==> config.mk <==
export PLATFORM = ihp-sg13g2
export DESIGN_NAME = marker_region_locator
export DESIGN_NICKNAME = d
export VERILOG_FILES = /design/src/rtl/pattern_pkg.sv /design/src/rtl/lane_priority_find.sv /design/src/rtl/marker_region_locator.sv
export SDC_FILE = /design/constraint.sdc
export NUM_CORES = 1
export LEC_CHECK = 0
export BUFFER_PORTS_ARGS = -buffer_cell sg13g2_buf_2
export CORE_MARGIN = 20
export CORE_UTILIZATION = 53
export CTS_CLUSTER_DIAMETER = 40
export DETAILED_ROUTE_END_ITERATION = 12
export PLACE_DENSITY = 0.82
export SYNTH_ARGS = -nofsm -noshare
export SYNTH_HDL_FRONTEND = slang
export SYNTH_SLANG_ARGS = --single-unit
==> constraint.sdc <==
create_clock -name clk -period 2.05 [get_ports clk]
set_input_delay 0.3075 -clock clk [delete_from_list [all_inputs] [get_ports clk]]
set_output_delay 0.3075 -clock clk [all_outputs]
set_load 0.005 [all_outputs]
==> src/rtl/pattern_pkg.sv <==
// ---------------------------------------------------------------------------
// pattern_pkg
// Shared definitions for the pattern_matcher streaming stages.
//   LANES / LANE_W / BYTE_W : word geometry (8 lanes of 8 bits, 3-bit index)
//   lane_t                  : lane index type, lane 7 = bits 63:56 (first byte)
//   state_t                 : region tracking state (outside / inside region)
//   lane_byte()             : extracts one byte lane from a packet word
// ---------------------------------------------------------------------------
package pattern_pkg;

    localparam int LANES  = 8;
    localparam int LANE_W = 3;
    localparam int BYTE_W = 8;

    typedef logic [LANE_W-1:0] lane_t;

    typedef enum logic {
        ST_IDLE   = 1'b0,
        ST_INSIDE = 1'b1
    } state_t;

    function automatic logic [BYTE_W-1:0] lane_byte(
        input logic [LANES*BYTE_W-1:0] word,
        input lane_t                   lane
    );
        return word[{lane, 3'b000} +: BYTE_W];
    endfunction

endpackage

==> src/rtl/lane_priority_find.sv <==
// ---------------------------------------------------------------------------
// lane_priority_find
// Combinational search for the highest byte lane equal to match_byte, limited
// to lanes at or below an upper bound.
//   in_word    : 64-bit packet word
//   match_byte : byte value searched for
//   bound      : upper lane limit
//   bound_incl : 1 = bound lane itself is searched, 0 = only lanes below it
//   found      : at least one lane matched within the limit
//   lane       : highest matching lane (0 when nothing found)
// ---------------------------------------------------------------------------
module lane_priority_find
    import pattern_pkg::*;
(
    input  logic [LANES*BYTE_W-1:0] in_word,
    input  logic [BYTE_W-1:0]       match_byte,
    input  lane_t                   bound,
    input  logic                    bound_incl,
    output logic                    found,
    output lane_t                   lane
);

    // Ascending sweep; a later (higher) match overwrites, so the highest wins.
    always_comb begin
        found = 1'b0;
        lane  = 3'd0;
        for (int i = 0; i < LANES; i++) begin
            if ((lane_byte(in_word, lane_t'(i)) == match_byte) &&
                (bound_incl ? (lane_t'(i) <= bound) : (lane_t'(i) < bound))) begin
                found = 1'b1;
                lane  = lane_t'(i);
            end else begin
                found = found;
                lane  = lane;
            end
        end
    end

endmodule

==> src/rtl/marker_region_locator.sv <==
// ---------------------------------------------------------------------------
// marker_region_locator
// Scans 64-bit packet words for a start-marker byte and an end-marker byte and
// reports, per word, the lane range (out_first down to out_last) covered by a
// marker-delimited region. Region state is carried across words of a packet.
// One-cycle registered pipeline stage with valid/ready handshake.
//
//   clk, reset_n            : clock, asynchronous active-low reset
//   cfg_start_byte/end_byte : marker values (must differ)
//   in_data/sop/eop/valid   : upstream word, in_ready back-pressure
//   out_data/sop/eop/valid  : registered copy of the accepted word
//   out_ready               : downstream accepts
//   out_hit                 : word contains region bytes
//   out_first / out_last    : highest / lowest region lane in the word
//   out_trunc               : region cut by eop or by span abort in this word
//
// Optional build macro REGION_LOCATOR_STATS_EN adds saturating counters
// stat_regions (regions closed by an end marker) and stat_truncs.
// ---------------------------------------------------------------------------
module marker_region_locator
    import pattern_pkg::*;
#(
    parameter int DATA_W         = 64,
    parameter int MAX_SPAN_WORDS = 16
) (
    input  logic              clk,
    input  logic              reset_n,
    input  logic [7:0]        cfg_start_byte,
    input  logic [7:0]        cfg_end_byte,
    input  logic [DATA_W-1:0] in_data,
    input  logic              in_sop,
    input  logic              in_eop,
    input  logic              in_valid,
    output logic              in_ready,
    output logic [DATA_W-1:0] out_data,
    output logic              out_sop,
    output logic              out_eop,
    output logic              out_valid,
    input  logic              out_ready,
    output logic              out_hit,
    output logic [2:0]        out_first,
    output logic [2:0]        out_last,
    output logic              out_trunc
`ifdef REGION_LOCATOR_STATS_EN
    ,
    output logic [15:0]       stat_regions,
    output logic [15:0]       stat_truncs
`endif
);

    localparam int                SPAN_W   = $clog2(MAX_SPAN_WORDS + 1);
    localparam logic [SPAN_W-1:0] SPAN_MAX = SPAN_W'(MAX_SPAN_WORDS);

    state_t             state_q, state_d;
    logic [SPAN_W-1:0]  span_q, span_d;
    logic [DATA_W-1:0]  data_q, data_d;
    logic               sop_q, sop_d, eop_q, eop_d, valid_q, valid_d;
    logic               hit_q, hit_d, trunc_q, trunc_d;
    lane_t              first_q, first_d, last_q, last_d;

    logic               accept_s, inside_s;
    logic               s_found_s, e_found_s;
    lane_t              s_lane_s, e_lane_s;
    logic               w_hit_s, w_trunc_s, w_open_s, w_closed_s;
    lane_t              w_first_s, w_last_s;
    state_t             w_state_s;
    logic [SPAN_W-1:0]  span_step_s, w_span_s;

    assign in_ready = !valid_q || out_ready;
    assign accept_s = in_valid && in_ready;

    // A sop while a region is open means the previous eop went missing:
    // the word is scanned as if the stage were idle.
    assign inside_s = (state_q == ST_INSIDE) && !in_sop;

    lane_priority_find u_start_find (
        .in_word    (in_data),
        .match_byte (cfg_start_byte),
        .bound      (3'd7),
        .bound_incl (1'b1),
        .found      (s_found_s),
        .lane       (s_lane_s)
    );

    // Inside a region the whole word is searched; otherwise only the lanes
    // strictly after (below) the start marker can hold its end marker.
    lane_priority_find u_end_find (
        .in_word    (in_data),
        .match_byte (cfg_end_byte),
        .bound      (inside_s ? 3'd7 : s_lane_s),
        .bound_incl (inside_s),
        .found      (e_found_s),
        .lane       (e_lane_s)
    );

    // Per-word region decode: lane range, next state, span and truncation.
    always_comb begin
        w_hit_s     = 1'b0;
        w_first_s   = 3'd0;
        w_last_s    = 3'd0;
        w_open_s    = 1'b0;
        w_closed_s  = 1'b0;
        span_step_s = '0;
        if (inside_s) begin
            w_hit_s   = 1'b1;
            w_first_s = 3'd7;
            if (e_found_s) begin
                w_last_s   = e_lane_s;
                w_closed_s = 1'b1;
            end else begin
                w_open_s    = 1'b1;
                span_step_s = span_q + SPAN_W'(1);
            end
        end else if (s_found_s) begin
            w_hit_s   = 1'b1;
            w_first_s = s_lane_s;
            if (e_found_s) begin
                w_last_s   = e_lane_s;
                w_closed_s = 1'b1;
            end else begin
                w_open_s    = 1'b1;
                span_step_s = SPAN_W'(1);
            end
        end else begin
            w_hit_s = 1'b0;
        end

        // last is already 0 whenever the region is still open after the scan.
        if (w_open_s && (in_eop || (span_step_s >= SPAN_MAX))) begin
            w_trunc_s = 1'b1;
            w_state_s = ST_IDLE;
            w_span_s  = '0;
        end else if (w_open_s) begin
            w_trunc_s = 1'b0;
            w_state_s = ST_INSIDE;
            w_span_s  = span_step_s;
        end else begin
            w_trunc_s = 1'b0;
            w_state_s = ST_IDLE;
            w_span_s  = '0;
        end
    end

    // Pipeline register next-state: load on accept, drop valid once taken.
    always_comb begin
        state_d = state_q;
        span_d  = span_q;
        data_d  = data_q;
        sop_d   = sop_q;
        eop_d   = eop_q;
        hit_d   = hit_q;
        first_d = first_q;
        last_d  = last_q;
        trunc_d = trunc_q;
        valid_d = valid_q;
        if (accept_s) begin
            state_d = w_state_s;
            span_d  = w_span_s;
            data_d  = in_data;
            sop_d   = in_sop;
            eop_d   = in_eop;
            hit_d   = w_hit_s;
            first_d = w_first_s;
            last_d  = w_last_s;
            trunc_d = w_trunc_s;
            valid_d = 1'b1;
        end else if (out_ready) begin
            valid_d = 1'b0;
        end else begin
            valid_d = valid_q;
        end
    end

    // State and output registers.
    always_ff @(posedge clk or negedge reset_n) begin
        if (!reset_n) begin
            state_q <= ST_IDLE;
            span_q  <= '0;
            data_q  <= '0;
            sop_q   <= 1'b0;
            eop_q   <= 1'b0;
            hit_q   <= 1'b0;
            first_q <= 3'd0;
            last_q  <= 3'd0;
            trunc_q <= 1'b0;
            valid_q <= 1'b0;
        end else begin
            state_q <= state_d;
            span_q  <= span_d;
            data_q  <= data_d;
            sop_q   <= sop_d;
            eop_q   <= eop_d;
            hit_q   <= hit_d;
            first_q <= first_d;
            last_q  <= last_d;
            trunc_q <= trunc_d;
            valid_q <= valid_d;
        end
    end

    assign out_data  = data_q;
    assign out_sop   = sop_q;
    assign out_eop   = eop_q;
    assign out_valid = valid_q;
    assign out_hit   = hit_q;
    assign out_first = first_q;
    assign out_last  = last_q;
    assign out_trunc = trunc_q;

`ifdef REGION_LOCATOR_STATS_EN
    logic [15:0] regions_q, regions_d, truncs_q, truncs_d;

    // Saturating event counters.
    always_comb begin
        regions_d = regions_q;
        truncs_d  = truncs_q;
        if (accept_s && w_closed_s && (regions_q != 16'hFFFF)) begin
            regions_d = regions_q + 16'd1;
        end else begin
            regions_d = regions_q;
        end
        if (accept_s && w_trunc_s && (truncs_q != 16'hFFFF)) begin
            truncs_d = truncs_q + 16'd1;
        end else begin
            truncs_d = truncs_q;
        end
    end

    // Counter registers.
    always_ff @(posedge clk or negedge reset_n) begin
        if (!reset_n) begin
            regions_q <= 16'd0;
            truncs_q  <= 16'd0;
        end else begin
            regions_q <= regions_d;
            truncs_q  <= truncs_d;
        end
    end

    assign stat_regions = regions_q;
    assign stat_truncs  = truncs_q;
`endif

endmodule

==> ihp-sg13g2_excerpts/config.mk <==
# Some lines of ihp-sg13g2/config.mk
# A value set with ?= is a default, which the design's own settings replace.
export DONT_USE_CELLS += \
sg13g2_lgcp_1 \
sg13g2_sighold \
sg13g2_slgcp_1 \
sg13g2_dfrbp_2
export CORE_MARGIN ?= 17.5
export PLACE_DENSITY ?= 0.65
export MIN_ROUTING_LAYER    ?= Metal2
export MAX_ROUTING_LAYER    ?= Metal5
==> ihp-sg13g2_excerpts/tech.lef <==
# Some lines of ihp-sg13g2/lef/sg13g2_tech.lef
LAYER Metal2
  TYPE ROUTING ;
  DIRECTION VERTICAL ;
  PITCH 0.48 ;
  WIDTH 0.20 ;
END Metal2
LAYER Metal3
  TYPE ROUTING ;
  DIRECTION HORIZONTAL ;
  PITCH 0.42 ;
  WIDTH 0.20 ;
END Metal3
LAYER Metal4
  TYPE ROUTING ;
  DIRECTION VERTICAL ;
  PITCH 0.48 ;
  WIDTH 0.20 ;
END Metal4
LAYER Metal5
  TYPE ROUTING ;
  DIRECTION HORIZONTAL ;
  PITCH 0.42 ;
  WIDTH 0.20 ;
END Metal5
# Some lines of ihp-sg13g2/lef/sg13g2_stdcell.lef
SITE CoreSite
  CLASS CORE ;
  SIZE 0.48 BY 3.78 ;
END CoreSite
==> ihp-sg13g2_excerpts/setRC.tcl <==
# Some lines of ihp-sg13g2/setRC.tcl
# kohm/um and pF/um, for estimates until the routed wires are extracted.
set_layer_rc -layer Metal2 -resistance 2.53519E-03 -capacitance 1.69121E-04
set_layer_rc -layer Metal3 -resistance 1.54329E-03 -capacitance 1.82832E-04
set_layer_rc -layer Metal4 -resistance 6.31424E-04 -capacitance 1.66454E-04
set_layer_rc -layer Metal5 -resistance 6.84051E-04 -capacitance 8.57431E-05
set_wire_rc -signal -resistance 2.07259E-03 -capacitance 1.73072E-04
set_wire_rc -clock -resistance 2.48603E-03 -capacitance 1.44812E-04
==> ihp-sg13g2_excerpts/cells.lib <==
/* An excerpt, not the whole library; the values are those that the flow read. It holds, for a
   selection of cell families, the type with the most instances after synthesis of run 1. It also
   covers part of the worst setup path after layout of run 1. Some of that path's arcs have their
   delay table, with only the index points near the path's slews and loads. Where several tables fit
   an arc's edges, the slowest sets its delay; tables that set no delay on this path are left out.
   The other tables are samples, cut to their first index points. Everything else is left out. */
/* ihp-sg13g2/lib/sg13g2_stdcell_typ_1p20V_25C.lib */
library (sg13g2_stdcell_typ_1p20V_25C) {
  delay_model : table_lookup;
  capacitive_load_unit (1,pf);
  leakage_power_unit : "1pW";
  time_unit : "1ns";
  voltage_unit : "1V";
  input_threshold_pct_fall : 50;
  input_threshold_pct_rise : 50;
  nom_temperature : 25;
  nom_voltage : 1.2;
  output_threshold_pct_fall : 50;
  output_threshold_pct_rise : 50;
  slew_lower_threshold_pct_fall : 20;
  slew_lower_threshold_pct_rise : 20;
  slew_upper_threshold_pct_fall : 80;
  slew_upper_threshold_pct_rise : 80;
  operating_conditions (sg13g2_stdcell_typ_1p20V_25C) {
    process : 1;
    temperature : 25;
    voltage : 1.2;
  }
  lu_table_template (TIMING_DELAY_7x7ds1) {
    variable_1 : input_net_transition;
    variable_2 : total_output_net_capacitance;
  }
  power_lut_template (passive_POWER_7x1ds1) {
    variable_1 : input_transition_time;
  }
  cell (sg13g2_a22oi_1) {
    area : 10.8486;
    pin (Y) {
      direction : "output";
      function : "!((A1*A2)+(B1*B2))";
      timing () {
        related_pin : "A1";
        timing_sense : negative_unate;
        timing_type : combinational;
        when : "(A2 * B1)";
        cell_fall (TIMING_DELAY_7x7ds1) {
          index_1 ("0.174, 0.3294, 0.6408");
          index_2 ("0.001, 0.0234");
          values ( \
            "0.0964667, 0.219119", \
            "0.125164, 0.278817", \
            "0.165257, 0.368365" \
          );
        }
      }
    }
    pin (A1) {
      direction : "input";
      capacitance : 0.00310361;
    }
    pin (A2) {
      direction : "input";
      capacitance : 0.00309569;
    }
    pin (B1) {
      direction : "input";
      capacitance : 0.00303787;
    }
    pin (B2) {
      direction : "input";
      capacitance : 0.00301539;
    }
  }
  cell (sg13g2_dfrbpq_1) {
    area : 48.9888;
    cell_leakage_power : 510.516;
    pin (Q) {
      direction : "output";
      function : "IQ";
    }
    pin (CLK) {
      direction : "input";
      capacitance : 0.00276968;
      internal_power () {
        rise_power (passive_POWER_7x1ds1) {
          index_1 ("0.0186, 0.0966, 0.174");
          values ( \
            "0.0110468, 0.0106605, 0.0106869" \
          );
        }
      }
    }
    pin (D) {
      direction : "input";
      capacitance : 0.00141962;
    }
    pin (RESET_B) {
      direction : "input";
      capacitance : 0.00508666;
    }
    ff (IQ,IQN) {
      clear : "RESET_B'";
      clocked_on : "CLK";
      next_state : "D";
    }
  }
  cell (sg13g2_mux2_1) {
    area : 18.144;
    cell_leakage_power : 246.339;
    pin (X) {
      direction : "output";
      function : "(!S*A0)+(S*A1)";
    }
    pin (A0) {
      direction : "input";
      capacitance : 0.00278055;
    }
    pin (A1) {
      direction : "input";
      capacitance : 0.00288461;
    }
    pin (S) {
      direction : "input";
      capacitance : 0.00505031;
    }
  }
  cell (sg13g2_nand2_1) {
    area : 7.2576;
    cell_leakage_power : 81.2456;
    pin (Y) {
      direction : "output";
      function : "!(A*B)";
    }
    pin (A) {
      direction : "input";
      capacitance : 0.00288593;
    }
    pin (B) {
      direction : "input";
      capacitance : 0.00297812;
    }
  }
  cell (sg13g2_nand3_1) {
    area : 9.072;
    pin (Y) {
      direction : "output";
      function : "!(A*B*C)";
      timing () {
        related_pin : "C";
        timing_sense : negative_unate;
        timing_type : combinational;
        cell_fall (TIMING_DELAY_7x7ds1) {
          index_1 ("0.0966, 0.174, 0.3294, 0.6408");
          index_2 ("0.001, 0.0234");
          values ( \
            "0.0828929, 0.223763", \
            "0.099889, 0.250183", \
            "0.123249, 0.295429", \
            "0.153729, 0.37037" \
          );
        }
      }
    }
    pin (A) {
      direction : "input";
      capacitance : 0.00287977;
    }
    pin (B) {
      direction : "input";
      capacitance : 0.00300949;
    }
    pin (C) {
      direction : "input";
      capacitance : 0.00297917;
    }
  }
  cell (sg13g2_nor4_1) {
    area : 10.8864;
    cell_leakage_power : 99.7618;
    pin (Y) {
      direction : "output";
      function : "!(A+B+C+D)";
      timing () {
        related_pin : "A";
        timing_sense : negative_unate;
        timing_type : combinational;
        cell_fall (TIMING_DELAY_7x7ds1) {
          index_1 ("0.0186, 0.0966");
          index_2 ("0.001, 0.0234, 0.039");
          values ( \
            "0.0294734, 0.0841917, 0.119816", \
            "0.0639679, 0.132061, 0.169319" \
          );
        }
      }
    }
    pin (A) {
      direction : "input";
      capacitance : 0.00298675;
    }
    pin (B) {
      direction : "input";
      capacitance : 0.003003;
    }
    pin (C) {
      direction : "input";
      capacitance : 0.00297233;
    }
    pin (D) {
      direction : "input";
      capacitance : 0.00283259;
    }
  }
  cell (sg13g2_o21ai_1) {
    area : 9.072;
    pin (Y) {
      direction : "output";
      function : "!((A1+A2)*B1)";
      timing () {
        related_pin : "A2";
        timing_sense : negative_unate;
        timing_type : combinational;
        cell_rise (TIMING_DELAY_7x7ds1) {
          index_1 ("0.0186, 0.0966");
          index_2 ("0.001, 0.0234");
          values ( \
            "0.0584838, 0.216364", \
            "0.0878974, 0.251992" \
          );
        }
      }
    }
    pin (A1) {
      direction : "input";
      capacitance : 0.00337155;
    }
    pin (A2) {
      direction : "input";
      capacitance : 0.0033406;
    }
    pin (B1) {
      direction : "input";
      capacitance : 0.00320963;
    }
  }
  cell (sg13g2_or2_1) {
    area : 9.072;
    pin (X) {
      direction : "output";
      function : "(A+B)";
      timing () {
        related_pin : "A";
        timing_sense : positive_unate;
        timing_type : combinational;
        cell_fall (TIMING_DELAY_7x7ds1) {
          index_1 ("0.0966, 0.174, 0.3294");
          index_2 ("0.001, 0.0234, 0.039");
          values ( \
            "0.122088, 0.187558, 0.223618", \
            "0.142595, 0.209748, 0.246085", \
            "0.172335, 0.242905, 0.279786" \
          );
        }
      }
    }
    pin (A) {
      direction : "input";
      capacitance : 0.00246875;
    }
    pin (B) {
      direction : "input";
      capacitance : 0.00229712;
    }
  }
  cell (sg13g2_xor2_1) {
    area : 14.5152;
    cell_leakage_power : 184.817;
    pin (X) {
      direction : "output";
      function : "(A^B)";
      timing () {
        related_pin : "A";
        timing_sense : positive_unate;
        timing_type : combinational;
        when : "!B";
        cell_rise (TIMING_DELAY_7x7ds1) {
          index_1 ("0.0186, 0.0966, 0.174");
          index_2 ("0.001, 0.0234, 0.039");
          values ( \
            "0.0718354, 0.20564, 0.296091", \
            "0.108702, 0.241829, 0.332504", \
            "0.133612, 0.266107, 0.356604" \
          );
        }
      }
    }
    pin (A) {
      direction : "input";
      capacitance : 0.00574527;
    }
    pin (B) {
      direction : "input";
      capacitance : 0.00513561;
    }
  }
}
; Cells and area after synthesis of run 1, for the excerpt's cell types
[synth_cells_by_type]
columns = cell_type, n, area_um2
row1 = xor2_1, 120, 1741.8
row2 = dfrbpq_1, 80, 3919.1
row3 = mux2_1, 69, 1251.9
row4 = nor4_1, 29, 315.7
row5 = nand2_1, 25, 181.4
row6 = o21ai_1, 9, 81.6
row7 = a22oi_1, 8, 86.8
row8 = nand3_1, 6, 54.4
row9 = or2_1, 1, 9.1
row10 = other types (18), 82, 978.0
row11 = total, 429, 8619.9

; Slew, load and delay along the final worst setup path of run 1
; Extracted parasitics: loads include the wires, and delays are computed at the effective capacitance, not at the whole load.
[layout_path_start]
path_kind = input to register
port_arrival_ns = 0.3075
[layout_path_arcs]
columns = cell_type, pins, edges, wire_delay_in_ns, input_transition_ns, load_pF, arc_delay_ns, t_out_ns
row1 = buf_2, A -> X, rise -> rise, 0.0000, 0.0001, 0.0721, 0.1511, 0.4586
row2 = xor2_1, A -> X, rise -> rise, 0.0022, 0.1524, 0.0041, 0.1452, 0.6060
row3 = nor4_1, A -> Y, rise -> fall, 0.0000, 0.0714, 0.0086, 0.0744, 0.6805
row4 = a221oi_1, A2 -> Y, fall -> rise, 0.0001, 0.0540, 0.0266, 0.3607, 1.0412
row5 = a22oi_1, A1 -> Y, rise -> fall, 0.0002, 0.3838, 0.0094, 0.1930, 1.2345
row6 = or2_1, A -> X, fall -> fall, 0.0002, 0.1362, 0.0138, 0.1704, 1.4051
row7 = nor4_2, A -> Y, fall -> rise, 0.0001, 0.0599, 0.0283, 0.2884, 1.6936
row8 = nand3_1, C -> Y, rise -> fall, 0.0003, 0.2874, 0.0049, 0.1458, 1.8397
row9 = o21ai_1, A2 -> Y, fall -> rise, 0.0000, 0.0862, 0.0048, 0.1119, 1.9517
[layout_path_end]
arrival_ns = 1.9517
required_time_ns = 2.2496
path_slack_ns = 0.2979

==> results.md, run 1 <==
- Outcome: complete, but fails checks
- Violated checks: max-fanout violations
- Worst-skew pair later-pin latency: 0.34 ns
- Die Area: 28070 sq um
- Initial DRC Count: 210
- P_int: 3.271 mW
- Total power: 4.038 mW
- I/O Buffers: about 160
- Net Sw Frac: 18.98%
- Max-cap violation count: 0
- Largest net degree at the start of global routing: 17
- Antenna cells: 0
- Core Area: 15870 sq um
- Post_cts resized: 0
- Initial antenna violation count: 0
- WL Metal4: 950 um
- Metal2 WL: 10350 um
- WS Path Type: in2reg
- Leakage Power: 422.0 nW
- Netlist cell types: 27
- Post-Syn Nets: 515
- Clk sink count: 80
- CP Launch Type: primary input
- Leading area contributor after synthesis: dfrbpq_1
- Final setup TNS: 0 ns
- Finished Cell Area: 10280 sq um
- Dpl hpwl: 16900 um
- First-pass GRT wire length: approximately 30000 um
- TritonCTS Buffers: 17
- Hold crit path type: in2reg
- CP Buf/Inv Count: 1
- Layout area overhead: 19.22%
- Max Fanout on Critical Path: 8
- Max Used Layer: Metal5
- Cells after Synth: ~430
- Placed insts: 590
- Initial Utilization: 54.33%
- Max Fclk: 0.5707 GHz
- Final ANT Viol Nets: 0
- GRT Util Overall: about 9.8%
- Tap Cells: 0
- Power per standard cell area: between 300 and 400 nW/um^2
- Sequential-to-total area share from yosys stat: 45.47%
- Top cells by area, synth: dfrbpq_1, xor2_1, mux2_1
- DP Area: 9885 sq um
- Clock Path Buffers: 2
- Netlist Area Pre-Place: 8620 sq um
- Die width: 167.5 um
- Combinational share of power: 16.1%
- Worst setup margin: 0.2979 ns
- H-tree depth: 4
- TritonCTS clock tree: built
- GPL Wtd Cong: just under 0.6
- Metal3 wire len: about 9400 um
- Setup crit end kind: flip-flop
- Worst Tran Pin Value: roughly 0.38 ns
- Max-fanout violation count: 1
- Syn. warnings: 1
- Min Tclk post-route: 1.752 ns
- # hold bufs at CTS: 0
- Hold_ws: between 0.1 and 0.15 ns
- Setup repair bufs after CTS: 0
- Data required time at the worst endpoint: 2.25 ns
- Clock Skews: 0.005790 ns
- CP arrival: 1.95 ns
- Top Ports: 162
- Chip height: 167.5 um
- Final Cycle Share: a little under nine tenths
- Sequential share of power: 59.3%
- DRT Wirelength: 20740 um
- Relative slew margins: 84.69%
- Clock share of power: about 25%
- Clock Root Buffer: buf_4
- Gr ovfl total: 0
- Share of post-route cells with drive strength above 1: a little under a third
- Critical path's slowest cell: a221oi_1
- Drt drc: 0
- Fin cells: between 600 and 700
- Via count: between 3000 and 4000
- Clk slew on worst S/H paths: 0.03 ns
- Routed WL per cell: ~34 um
- CP cell instances: buf_2 > xor2_1 > nor4_1 > a221oi_1 > a22oi_1 > or2_1 > nor4_2 > nand3_1 > o21ai_1
- Pre-antenna DRT Iters: 4
- Vias per cell: about 6.4
- Fin. max-slew vios: 0
- Hold Vio Cnt, Final: 0
- Worst slack at placement: 0.01731 ns
- Worst path max stage delay: 0.36 ns
- Final setup fails: 0
- RSZ-0062 raised after global routing: false
- Final #Nets: 695
- Yosys reg bits: 80
- Final core occ: 64.77%
- Mapped Avg Cell Area: 20.09 sq um
- CP top delay family: simple AND/OR/NAND/NOR gates
- Net Sw Power: 766.2 uW
- Vias in the first global route: ~3900
- Top cell type's share of synthesized area: a little under half
- Site Rows: 33
- VDD IR max: 5852 uV
## power groups by stage
stage	clock, mW	combinational (mW)	sequential, mW
floorplan	0	0.330	2.41
global placement	0	0.637	2.41
detailed placement	0	0.651	2.41
CTS	1.01	0.653	2.40
global route	1.07	0.697	2.41
finish	0.994	0.650	2.39
## area by class of cell
class	count	area [sq um]
flip-flops and latches	80	3919
clock buffers	17	391.9
inverters	5	27.22
repair buffers	189	1671
fillers	766	5590
multi-input cells	316	4267
## synth_stat cells
library cell  instances
xor2_1              120
dfrbpq_1             80
mux2_1               69
nor4_1               29
nand2_1              25
buf_1                19
xnor2_1              10
o21ai_1               9
a22oi_1               8
a21oi_1               7
nand3_1               6
nand4_1               6
buf_8                 5
inv_1                 5
nor2_1                5
a21o_1                4
nor3_1                4
buf_16                3
nand2b_1              3
nor2b_1               3
a221oi_1              2
and2_1                2
buf_4                 1
nand2_2               1
nand3b_1              1
nor4_2                1
or2_1                 1
## worst paths after layout
kind | startpoint | endpoint | slack, ns | depth (start not counted)
max | cfg_start_byte[6] | out_trunc | 0.30 | 9
min | in_valid | out_valid | 0.15 | 2
max reg2reg | state_q | out_trunc | 0.41 | 7
min reg2reg | state_q | state_q | 0.28 | 2
max in group asynchronous | reset_n | out_eop | 1.34 | 3
min in group asynchronous | reset_n | out_data[15] | 0.37 | 2
## placed cells by master (no fill, tap or decap), drive strengths merged, types with 2 or more instances in the layout
| cell | netlist | routed |
|---|---|---|
| a21o | 4 | 4 |
| mux2 | 69 | 69 |
| o21ai | 9 | 9 |
| dfrbpq | 80 | 80 |
| xnor2 | 10 | 10 |
| nor4 | 30 | 30 |
| nand4 | 6 | 6 |
| buf | 28 | 206 |
| nor2b | 3 | 3 |
| and2 | 2 | 2 |
| nand3 | 6 | 6 |
| a21oi | 7 | 7 |
| nor3 | 4 | 4 |
| nand2 | 26 | 26 |
| a221oi | 2 | 2 |
| xor2 | 120 | 120 |
| nor2 | 5 | 5 |
| a22oi | 8 | 8 |
| nand2b | 3 | 3 |
| inv | 5 | 5 |
## registers in the layout (all words and copies together), names as in the netlist
signal / flops
out_data: 64
out_eop: 1
out_first: 3
out_hit: 1
out_last: 3
out_sop: 1
out_trunc: 1
out_valid: 1
span_q: 4
state_q: 1
## worst reg2reg max path: stages (launching register included)
cell and delay (ns):
dfrbpq_1 0.18, nor2b_1 0.13, a221oi_1 0.29, a22oi_1 0.19, or2_1 0.17, nor4_2 0.29
nand3_1 0.15, o21ai_1 0.11
## cell families after synthesis
group	after synthesis	synth area share (%)
compound gates	30	3.617
xor+xnor	130	21.89
buf+inv	33	5.031
flops	80	45.47
mux	69	14.52
simple gates	87	9.472
## metal layers
layer | vias up | track usage [%]
Metal2 | 1812 | 24.45
Metal4 | 2 | 0
Metal1 | 1899 | -
Metal5 | - | 0
Metal3 | 142 | 15.80
No activity file was read; power rests on OpenSTA's default activity.
==> run 2, diff against run 1 <==
- CORE_UTILIZATION: 53 -> 54
- CTS_BUF_LIST: not set -> sg13g2_buf_8
- PLACE_DENSITY: 0.82 -> 0.84
- REMOVE_ABC_BUFFERS: not set -> 1
==> results.md, run 2 (synthesized netlist as in run 1, its figures left out) <==
- Dpl hpwl: 17540 um (+3.8%)
- Initial antenna violation count: 0 (unchanged)
- RSZ-0062 raised after global routing: false
- Max-cap violation count: 0 (unchanged)
- Final Cycle Share: 90.22% (+4.8 points)
- GRT Util Overall: 10.37% (+0.56 points)
- H-tree depth: 4 (unchanged)
- Clock Skews: 0.004458 ns (-0.001332 ns)
- Setup crit end kind: flip-flop
- Site Rows: 32 (-3.0%)
- R2r endpoint: span_q[0]
- Die width: 166.3 um (-0.71%)
- Routed WL per cell: 35.19 um (+3.0%)
- Via count: 3885 (+0.78%)
- Pre-antenna DRT Iters: 4 (unchanged)
- Tap Cells: 0 (unchanged)
- Setup repair bufs after CTS: 0 (unchanged)
- Hold_ws: 0.2568 ns (+0.1083 ns)
- Max Fclk: 0.5407 GHz (-5.3%)
- Initial DRC Count: 184 (-12%)
- Setup crit end: span_q[0]
- Top Ports: 162 (unchanged)
- Final #Nets: 699 (+0.58%)
- Fin. max-slew vios: 0 (unchanged)
- Final setup fails: 0 (unchanged)
- WS Path Type: in2reg
- Clock Path Buffers: 2 (unchanged)
- CP arrival: 1.94 ns (about the same)
- Antenna cells: 0 (unchanged)
- Die Area: 27670 sq um (-1.4%)
- Commonest non-fill, non-tap cell in the layout: buf_2
- Highest-count cells in the layout ignoring fill and taps: buf_2, xor2_1, dfrbpq_1
- I/O Buffers: 161 (unchanged)
- TritonCTS clock tree: built
- Worst Setup SP: cfg_start_byte[3]
- Post_cts resized: 0 (unchanged)
- Vias in the first global route: 4130 (+4.6%)
- CP Launch Type: primary input
- Final ANT Viol Nets: 0 (unchanged)
- GPL Wtd Cong: 0.6089 (+4.5%)
- Relative slew margins: 86.06% (+1.4 points)
- TritonCTS Buffers: 17 (unchanged)
- Drt drc: 0 (unchanged)
- Hold Vio Cnt, Final: 0 (unchanged)
- Filler cell count in the final layout: 696 (-9.1%)
- Share of post-route cells with drive strength above 1: 30.44% (+0.13 points)
- Worst-skew pair later-pin latency: 0.23 ns (-0.11 ns)
- Reg2Reg Depth: 7 (unchanged)
- Power per standard cell area: 391.9 nW/um^2 (-0.25%)
- Worst Tran Pin Value: 0.3495 ns (-0.03436 ns)
- Initial Utilization: 56.67% (+2.3 points)
- Chip height: 166.3 um (-0.71%)
- Worst slack at placement: 0.06652 ns (+0.04921 ns)
- First-pass GRT wire length: 31720 um (+5.3%)
- Min Tclk post-route: 1.850 ns (+0.09739 ns)
- VDD IR max: 5969 uV (+2.0%)
- Leakage Power: 382.4 nW (-9.4%)
- Hold crit path type: in2reg
- Max-fanout violation count: 1 (unchanged)
- Layout area overhead: 20.04%
- Clk slew on worst S/H paths: 0.03 ns (about the same)
- Max reg flops: 64 (unchanged)
- Worst setup margin: 0.2005 ns (-0.09739 ns)
- Outcome: complete, but fails checks
- Largest net degree at the start of global routing: 17 (unchanged)
- Reg-to-Reg Start: state_q
- Reg area: 3919 sq um (unchanged)
- # hold bufs at CTS: 0 (unchanged)
- Reg2Reg Setup Slack: 0.41 ns (about the same)
- Core Area: 15210 sq um (-4.1%)
- Clock Root Buffer: buf_8
- Vias per cell: 6.358 (+0.12%)
- DRT Wirelength: 21500 um (+3.7%)
- Violated checks: max-fanout violations
- Clk sink count: 80 (unchanged)
- Max Fanout on Critical Path: 8 (unchanged)
- Gr ovfl total: 0 (unchanged)
- Data required time at the worst endpoint: 2.14 ns (-0.11 ns)
- Area taken by multi-input logic gates: 4267 sq um (unchanged)
[run 2: changes by cell type in the layout (fill, tap and decap cells not counted)]
cell   delta
buf_8     +3
buf_1     +2
buf_4     -1
[run 2: through the flow]
stage / util, % / instances / power [mW] / TNS [ns] / area, sq um
after floorplan: - / 401 / 2.724 / -40.64 / 8214
after global placement: 65.39 / 594 / 3.050 / 0 / 9947
after detailed placement: 65.39 / 594 / 3.077 / 0 / 9947
after CTS: 68.02 / 611 / 4.079 / 0 / 10350
after global routing: 68.02 / 611 / 4.191 / 0 / 10350
final: 68.02 / 611 / 4.056 / 0 / 10350
[run 2: per-layer routing]
layer | GRT usage [%] | vias to the layer above | wire length, um
Metal1 | - | 1908 | -
Metal2 | 25.00 | 1833 | 10620
Metal3 | 17.06 | 142 | 9745
Metal4 | 0.3398 | 2 | 1102
Metal5 | 0 | - | 32
[run 2: worst min-delay path by stage]
stage                         to  slack [ns]         start  cells past startpoint
finish                 out_valid        0.26      in_valid                      2
global route           out_valid        0.24      in_valid                      2
CTS                    out_valid        0.25      in_valid                      2
detailed placement       state_q        0.28       state_q                      2
global placement    out_first[0]        0.28  out_first[0]                      2
floorplan                state_q        0.26       state_q                      2
[run 2: worst max-delay path: stages]
cell	delay (ns)
buf_2	0.15
xor2_1	0.17
nor4_1	0.08
a221oi_1	0.28
nand3_1	0.24
a21o_1	0.18
nor4_2	0.26
nand3_1	0.14
o21ai_1	0.12
[run 2: power by group]
part / switching (mW) / internal, mW
Clock: 0.393 / 0.602
Combinational: 0.301 / 0.361
Sequential: 0.0685 / 2.33
[run 2: final cells by class]
type	count	share of cell area [%]
Sequential cell	80	37.87
Multi-Input combinational cell	316	41.24
Clock buffer	17	3.875
Inverter	5	0.2630
Timing Repair Buffer	193	16.75
